### src/rtl/cpu_ctrl_pkg.sv
// cpu_ctrl_pkg: state encodings, opcode/sub-op codes and instruction field positions for cpu_ctrl.
package cpu_ctrl_pkg;
    localparam logic [2:0] S_IDLE   = 3'd0;
    localparam logic [2:0] S_FETCH  = 3'd1;
    localparam logic [2:0] S_DECODE = 3'd2;
    localparam logic [2:0] S_EXEC   = 3'd3;
    localparam logic [2:0] S_WB     = 3'd4;
    localparam logic [2:0] S_OPND   = 3'd5;
    localparam logic [2:0] S_OUT    = 3'd6;
    localparam logic [2:0] S_HALT   = 3'd7;

    typedef enum logic [2:0] {
        OP_ADD, OP_SUB, OP_SHL, OP_SHR, OP_CLR, OP_OR, OP_AND, OP_SYS
    } alu_op_e;

    typedef enum logic [2:0] {
        SUB_LDI, SUB_OUT, SUB_HALT, SUB_BRZ
    } sys_sub_e;

    localparam int OP_MSB  = 7;
    localparam int OP_LSB  = 5;
    localparam int RD_MSB  = 4;
    localparam int RD_LSB  = 3;
    localparam int RS_MSB  = 2;
    localparam int RS_LSB  = 1;
    localparam int SUB_MSB = 2;
    localparam int SUB_LSB = 0;
endpackage

### src/rtl/cpu_ctrl_regfile.sv
// cpu_regfile: 4x8 register file, two async read ports, one sync write port, async clear.
module cpu_regfile (
    input  logic       clk,
    input  logic       rst_n,
    input  logic [1:0] ra_addr,
    input  logic [1:0] rb_addr,
    output logic [7:0] ra_data,
    output logic [7:0] rb_data,
    input  logic       we,
    input  logic [1:0] wa,
    input  logic [7:0] wd
);
    logic [3:0][7:0] regs;

    assign ra_data = regs[ra_addr];
    assign rb_data = regs[rb_addr];

    always_ff @(posedge clk or negedge rst_n)
        if (!rst_n)
            regs <= '0;
        else if (we)
            regs[wa] <= wd;
endmodule

### src/rtl/cpu_ctrl.sv
// cpu_ctrl: multi-cycle fetch/decode/execute controller issuing to an external 1-cycle ALU.
// Define CPU_CTRL_BRZ_EN to decode sub-op 011 as branch-if-zero; otherwise it is a NOP.
module cpu_ctrl
    import cpu_ctrl_pkg::*;
#(
    parameter int                  IMEM_AW  = 8,
    parameter logic [IMEM_AW-1:0]  RESET_PC = '0
) (
    input  logic               clk,
    input  logic               rst_n,
    output logic [IMEM_AW-1:0] imem_addr,
    output logic               imem_req,
    input  logic               imem_ack,
    input  logic [7:0]         imem_data,
    output logic [7:0]         alu_a,
    output logic [7:0]         alu_b,
    output logic [2:0]         alu_op,
    input  logic [7:0]         alu_result,
    output logic [7:0]         out_data,
    output logic               out_valid,
    input  logic               out_ready,
    output logic               halted,
    output logic               zflag
);
    logic [2:0]         state;
    logic [2:0]         dec_next;
    logic [IMEM_AW-1:0] pc;
    logic [7:0]         ir;
    logic [7:0]         ra_data;
    logic [7:0]         rb_data;
    logic [7:0]         rf_wd;
    logic [2:0]         sub;
    logic               sys;
    logic               is_ldi;
    logic               is_out;
    logic               is_brz;
    logic               rf_we;

    assign sub    = ir[SUB_MSB:SUB_LSB];
    assign sys    = ir[OP_MSB:OP_LSB] == OP_SYS;
    assign is_ldi = sys && sub == SUB_LDI;
    assign is_out = sys && sub == SUB_OUT;
`ifdef CPU_CTRL_BRZ_EN
    assign is_brz = sys && sub == SUB_BRZ;
`else
    assign is_brz = 1'b0;
`endif

    assign imem_req  = state == S_FETCH || state == S_OPND;
    assign imem_addr = pc;
    assign out_valid = state == S_OUT;
    assign halted    = state == S_HALT;

    always_comb begin
        dec_next = !sys                ? S_EXEC :
                   is_ldi || is_brz    ? S_OPND :
                   is_out              ? S_OUT  :
                   sub == SUB_HALT     ? S_HALT : S_FETCH;
        rf_we    = state == S_WB || (state == S_OPND && imem_ack && is_ldi);
        rf_wd    = state == S_WB ? alu_result : imem_data;
    end

    cpu_regfile u_regfile (
        .clk     (clk),
        .rst_n   (rst_n),
        .ra_addr (ir[RD_MSB:RD_LSB]),
        .rb_addr (ir[RS_MSB:RS_LSB]),
        .ra_data (ra_data),
        .rb_data (rb_data),
        .we      (rf_we),
        .wa      (ir[RD_MSB:RD_LSB]),
        .wd      (rf_wd)
    );

    always_ff @(posedge clk or negedge rst_n) begin
        if (!rst_n) begin
            state    <= S_IDLE;
            pc       <= RESET_PC;
            ir       <= '0;
            alu_a    <= '0;
            alu_b    <= '0;
            alu_op   <= '0;
            out_data <= '0;
            zflag    <= 1'b0;
        end else begin
            case (state)
                S_IDLE:   state <= S_FETCH;
                S_FETCH:  if (imem_ack) begin
                              ir    <= imem_data;
                              pc    <= pc + IMEM_AW'(1);
                              state <= S_DECODE;
                          end
                S_DECODE: begin
                              alu_a  <= ra_data;
                              alu_b  <= rb_data;
                              alu_op <= ir[OP_MSB:OP_LSB];
                              if (is_out)
                                  out_data <= ra_data;
                              state  <= dec_next;
                          end
                S_EXEC:   state <= S_WB;
                S_WB:     begin
                              zflag <= alu_result == 8'd0;
                              state <= S_FETCH;
                          end
                // operand byte: LDI data is written through the regfile port, BRZ target loads PC
                S_OPND:   if (imem_ack) begin
                              pc    <= (is_brz && zflag) ? IMEM_AW'(imem_data) : pc + IMEM_AW'(1);
                              state <= S_FETCH;
                          end
                S_OUT:    if (out_ready) state <= S_FETCH;
                default:  state <= S_HALT;
            endcase
        end
    end
endmodule

### config.mk
export PLATFORM = asap7
export DESIGN_NAME = cpu_ctrl
export DESIGN_NICKNAME = d
export VERILOG_FILES = /design/src/rtl/cpu_ctrl_pkg.sv /design/src/rtl/cpu_ctrl_regfile.sv /design/src/rtl/cpu_ctrl.sv
export SDC_FILE = /design/constraint.sdc
export NUM_CORES = 1
export LEC_CHECK = 0
export BUFFER_PORTS_ARGS = -buffer_cell BUFx4_ASAP7_75t_R
export CAP_MARGIN = 15
export CORE_AREA = 0.5 0.5 11.9 12.1
export CORNER = BC
export DETAILED_ROUTE_END_ITERATION = 10
export DIE_AREA = 0 0 12.4 12.6
export GPL_TIMING_DRIVEN = 0
export PLACE_DENSITY = 0.72
export SYNTH_ARGS = -nofsm -noshare
export SYNTH_HDL_FRONTEND = slang
export SYNTH_SLANG_ARGS = --single-unit
### constraint.sdc
# times in ps, capacitances in fF
create_clock -name clk -period 255 [get_ports clk]
set_input_delay 12.75 -clock clk [delete_from_list [all_inputs] [get_ports clk]]
set_output_delay 12.75 -clock clk [all_outputs]
set_load 5 [all_outputs]
# ---- Yosys cells after proc, flatten, opt, wreduce, memory -nomap -nowiden
# Index checks and enable logic that the tools add are counted.
dict set report word_totals {
  register_bits 79
  inputBits 20
  output_inout_bits 39
}
dict set report classes {
  n_mux 18
  eq_ne 14
  order_cmp 3
  n_addsub 1
  n_reduce_logical 17
}
# operator n
set ops {}
lappend ops {{8-bit two-way mux} 6}
lappend ops {{8-bit binary-select mux with 2-bit select} 2}
lappend ops {{32-bit bitwise mux} 1}
lappend ops {{3-bit two-way mux} 7}
lappend ops {{3-bit one-hot mux with 6 select lines} 1}
lappend ops {{8-bit demux with 2-bit select} 1}
lappend ops {{3-bit equality test, second input constant} 5}
lappend ops {{3-bit by 2-bit equality test with 1-bit output, second input constant} 3}
lappend ops {{8-bit by 1-bit adder with 8-bit output, second input constant} 1}
lappend ops {{8-bit zero test} 1}
lappend ops {{3-bit by 1-bit equality test with 1-bit output, second input constant} 2}
lappend ops {{3-bit zero test} 2}
lappend ops {{2-bit by 3-bit < comparator with 1-bit output, second input constant} 2}
lappend ops {{2-bit AND reduction} 3}
lappend ops {{1-bit logical AND} 5}
lappend ops {{2-bit by 1-bit != test with 1-bit output, second input constant} 2}
lappend ops {{2-bit != test, second input constant} 2}
lappend ops {{2-bit OR reduction} 2}
lappend ops {{3-bit AND reduction} 1}
lappend ops {{2-bit by 1-bit greater-or-equal comparator with 1-bit output, second input constant} 1}
lappend ops {{1-bit logical OR} 2}
lappend ops {{2-bit nonzero test} 1}

# ---- Depth between registers and ports, before layout
dict set report logic_depth {
  word_depth 6
  ltp_mapped 9
  depth_no_buf 5
}

# ---- Cells and area by module
# A second synthesis with hierarchy kept.
dict set report unflattened {
  hier_cells 477
  hier_area_um2 63.408
}
# module cells_per_inst instances area_each_um2
set modules_own_cells {}
lappend modules_own_cells {cpu_ctrl 243 1 34.103}
lappend modules_own_cells {cpu_regfile 234 1 29.306}

# ---- Least setup slack after synthesis
# OpenSTA, ideal clock, no wires.
dict set report synth_path {
  path_type {reg2reg}
  from {register state[0]}
  to {register u_regfile.regs[13] (netlist name)}
  stages_incl_launch_ff 8
  path_buffers 2
  setup_time_ps 14.7
  t_arrival_ps 198.9
  required_time_ps 240.3
  slack_ps 41.4
  cell_sequence {DFFASRHQNx1 -> INVx1 -> BUFx2 -> OR5x1 -> OA31x2 -> BUFx2 -> NAND2x1 -> OA21x2}
}
dict set report synth_between {
  elab_chain_cells 4
}
# item line
set synth_rtl {}
lappend synth_rtl {{start: declaration} cpu_ctrl.sv:25} ;# logic [2:0] state;
lappend synth_rtl {{start signal: assignment} cpu_ctrl.sv:99} ;# state <= dec_next;
lappend synth_rtl {{3-bit equality test} cpu_ctrl.sv:59} ;# rf_we = state == S_WB || (state == S_OPND && imem_ack && is_ldi);
lappend synth_rtl {{1-bit logical AND (2 in series)} cpu_ctrl.sv:59}
lappend synth_rtl {{1-bit logical OR} cpu_ctrl.sv:59}
lappend synth_rtl {{end signal: indexed assignment} cpu_ctrl_regfile.sv:22} ;# regs[wa] <= wd;
lappend synth_rtl {{end: declaration} cpu_ctrl_regfile.sv:13} ;# logic [3:0][7:0] regs;
# Parallel ways exist; a longest one is shown, timed or not.
# A chain may end at the register's enable or synchronous reset.

# ---- Worst setup path after layout
dict set report layout_path {
  from {register state[0]}
  to {register u_regfile.regs[14] (netlist name)}
}
# Same word-level chain as after synthesis.

==> impl_results.md <==
- Outcome: finished with violations
- Failing checks: negative hold slack
- DR iter-0 viols: 85
- Global-route wire length before repair: 2.01 mm
- Worst EP arrival: 273 ps
- Setup CP Type: flip-flop to flip-flop
- Pleak: 0.0399 µW
- Number of global-route vias before repair: 4294
- # nets final: 641
- Minimum clock period: 239 ps
- Via count: 4601
- Proportion of layout cells with a drive suffix above 1: 39.5%
- Synth warnings: 1
- Clock skew: 3.28 ps
- Post-synthesis instance total: 452
- Top cells by area, synth: DFFASRHQNx1 (47%), NAND2x1 (11%), OA21x2 (9.7%), OA211x2 (5.9%), INVx1 (4.3%)
- Area leader, netlist: DFFASRHQNx1
- DR WL/cell: 1.74 µm
- Setup TNS: 0 ps
- Min-Delay Path Class: primary input to asynchronous set/reset pin
- IO Port Bufs: 58
- Final Slew Violations: 0
- Root buffer cell: BUFx4
- Peak VDD IR: 9880 µV
- # IOs: 59
- CTS tree: done
- Worst skew pair latency: 48 ps
- Post-synthesis register bit count: 79
- Worst reg-to-reg setup slack: 16 ps
- Worst endpoint required time: 289 ps
- CTS sink count: 79
- Slew HR: 51.7%
- Mean post-synth cell area: 0.140 µm²
- Endpoints failing setup: 0
- ANT cells: 0
- Total chip power: 2970 µW
- Area grow syn2layout: 24.4%
- Final Routed Wirelength: 1.24 mm
- Setup crit start kind: flip-flop
- Seq pwr share: 33.1%
- Synth top area share: 47.4%
- Initial Util: 49.2%
- Post-Route Hold Slack: -2.32 ps
- Setup crit end kind: flip-flop
- Post_cts resized: 0
- H-tree depth: 3
- DIE WIDTH: 12.4 µm
- Fill count: 666
- RR Endpoint: u_regfile.regs[14]
- Gp weighted congestion: 0.565
- Clock transition at path regs: 18 ps
- RSZ-0062 raised after global routing: false
- R2R depth: 7
- Final Hold Fails: 4
- Core Area: 129 µm²
- Comb pwr share: 55.0%
- Power Density: 37700 mW/mm²
- Placed wire-length estimate: 928 µm
- Int Power: 1790 µW
- Clock network power share: 11.8%
- Switching part of the total power: 39.6%
- Die Y: 12.6 µm
- Yosys cell types: 26
- Die area: 156 µm²
- NetSw: 1170 µW
- Post-CTS setup buffer count: 0
- Maximum clock path buffer count: 2
- Largest net degree at the start of global routing: 80
- Sequential share of the synthesized area: 47.4%
- Via/cell ratio: 6.48
- RR Startpoint: state[0]
- Remaining Overflow, GRT: 0
- ANT nets after route: 0
- Max Fclk: 4190 MHz
- Hold-fix buffers, CTS: 22
- Mapped cell area: 63.2 µm²
- Drt drc: 0
- CTS Buf Count: 9
- CP Max Fanout: 10
- Pre-antenna DRT Iters: 3
- Placement Rows: 42
- Worst-margin pin slew: 155 ps
- Total global-route track usage: 10.1%
- Period utilisation layout: 93.6%
- Max Cap Viol: 0
-- critical path, cell delays in order, from the launching register on --
cell,delay [ps]
DFFASRHQNx1,61
INVx1,13
BUFx2,27
OR5x1,30
OA31x2,31
BUFx2,30
NAND2x1,11
OA21x2,17
-- how the worst max path moves through the flow --
stage          startpoint            endpoint  slack, ps  cells past startpoint
2_1_floorplan    state[0]  u_regfile.regs[13]         41                      7
3_3_place_gp     state[0]  u_regfile.regs[14]         26                      7
3_5_place_dp     state[0]  u_regfile.regs[30]         23                      7
4_1_cts          state[0]  u_regfile.regs[30]         19                      7
5_1_grt          state[0]  u_regfile.regs[30]         12                      7
6_report         state[0]  u_regfile.regs[14]         16                      7
-- cell usage in the layout, fill, tap and decap left out, types with 2 or more instances in the layout --
master / Yosys / routed
AND2x2: 23 / 23
AND3x1: 2 / 2
AO21x1: 12 / 12
AOI21x1: 8 / 8
BUFx12: 0 / 3
BUFx2: 21 / 43
BUFx4: 0 / 67
BUFx6f: 2 / 2
DFFASRHQNx1: 79 / 79
INVx1: 62 / 62
INVx4: 0 / 2
NAND2x1: 78 / 78
NOR2x1: 12 / 12
OA211x2: 32 / 32
OA21x2: 60 / 60
OA31x2: 4 / 4
OAI21x1: 3 / 3
OR2x2: 2 / 2
OR3x1: 25 / 25
OR4x1: 9 / 9
OR5x1: 6 / 6
TIEHIx1: 1 / 79
XNOR2x1: 2 / 2
XNOR2x2: 4 / 4
-- through the flow --
stage | util [%] | hold WS (ps) | instances | setup WS, ps | area (µm²)
after global routing | 61.2 | 3.17 | 710 | 12.5 | 78.6
after detailed placement | 58.3 | 35.2 | 672 | 22.7 | 75.0
after CTS | 61.2 | 3.21 | 710 | 18.9 | 78.6
after global placement | 58.3 | 35.3 | 672 | 26.2 | 75.0
after floorplan | - | -4.15 | 530 | 41.4 | 66.6
final | 61.2 | -2.32 | 710 | 16.3 | 78.6
-- logic make-up after synthesis --
family | count (synthesis) | synth area share (%)
and+or+nand+nor | 157 | 22.2
AOI/OAI and AO/OA | 121 | 21.1
buffers and inverters | 87 | 7.47
DFF | 79 | 47.4
xor gates and xnor gates | 7 | 1.82
other | 1 | 0.0692
-- registers in the layout, summed over array words and instances, names as in the netlist --
| register | count |
|---|---|
| u_regfile.regs | 32 |
| alu_a | 8 |
| alu_op | 3 |
| state | 3 |
| ir | 8 |
| imem_addr | 8 |
| out_data | 8 |
| alu_b | 8 |
| zflag | 1 |
-- synth_stat cells --
| cell type | n |
|---|---|
| DFFASRHQNx1 | 79 |
| BUFx6f | 2 |
| XOR2x2 | 1 |
| OA31x2 | 4 |
| OA211x2 | 32 |
| XNOR2x2 | 4 |
| BUFx2 | 21 |
| AND2x2 | 23 |
| OR5x1 | 6 |
| TIEHIx1 | 1 |
| INVx5 | 1 |
| OR4x1 | 9 |
| OR3x1 | 25 |
| BUFx3 | 1 |
| XNOR2x1 | 2 |
| AO21x1 | 12 |
| NAND2x1 | 78 |
| OR2x2 | 2 |
| OAI21x1 | 3 |
| AO22x1 | 1 |
| AOI21x1 | 8 |
| OA21x2 | 60 |
| AO32x1 | 1 |
| NOR2x1 | 12 |
| AND3x1 | 2 |
| INVx1 | 62 |
-- metal layers --
layer	vias up	GRT usage, %	routed length (µm)
M1	1749	-	-
M2	2519	24.3	483
M3	288	20.1	615
M4	45	1.87	105
M5	0	3.44	33
M6	0	0	0
M7	-	0	0
-- power groups by stage --
stage / logic [µW] / registers [µW] / clock network, µW
after detailed placement: 1620 / 995 / 0
final: 1630 / 983 / 351
after CTS: 1630 / 982 / 355
after global routing: 1690 / 996 / 370
after floorplan: 1310 / 970 / 0
after global placement: 1610 / 992 / 0
-- cell type report --
type                       instances  area (µm²)  share of cell area [%]
sequential                        79        29.9                    38.1
buffer                            24        1.91                    2.43
timing repair buffer              80        7.52                    9.57
clock inverter                     3       0.248                   0.315
tap                               84        2.45                    3.11
tie                               79        3.46                    4.39
clock buffer                      13        1.79                    2.28
multi-input combinational        285        28.5                    36.2
inverter                          63        2.81                    3.58
(Power assumes the default switching activity.)
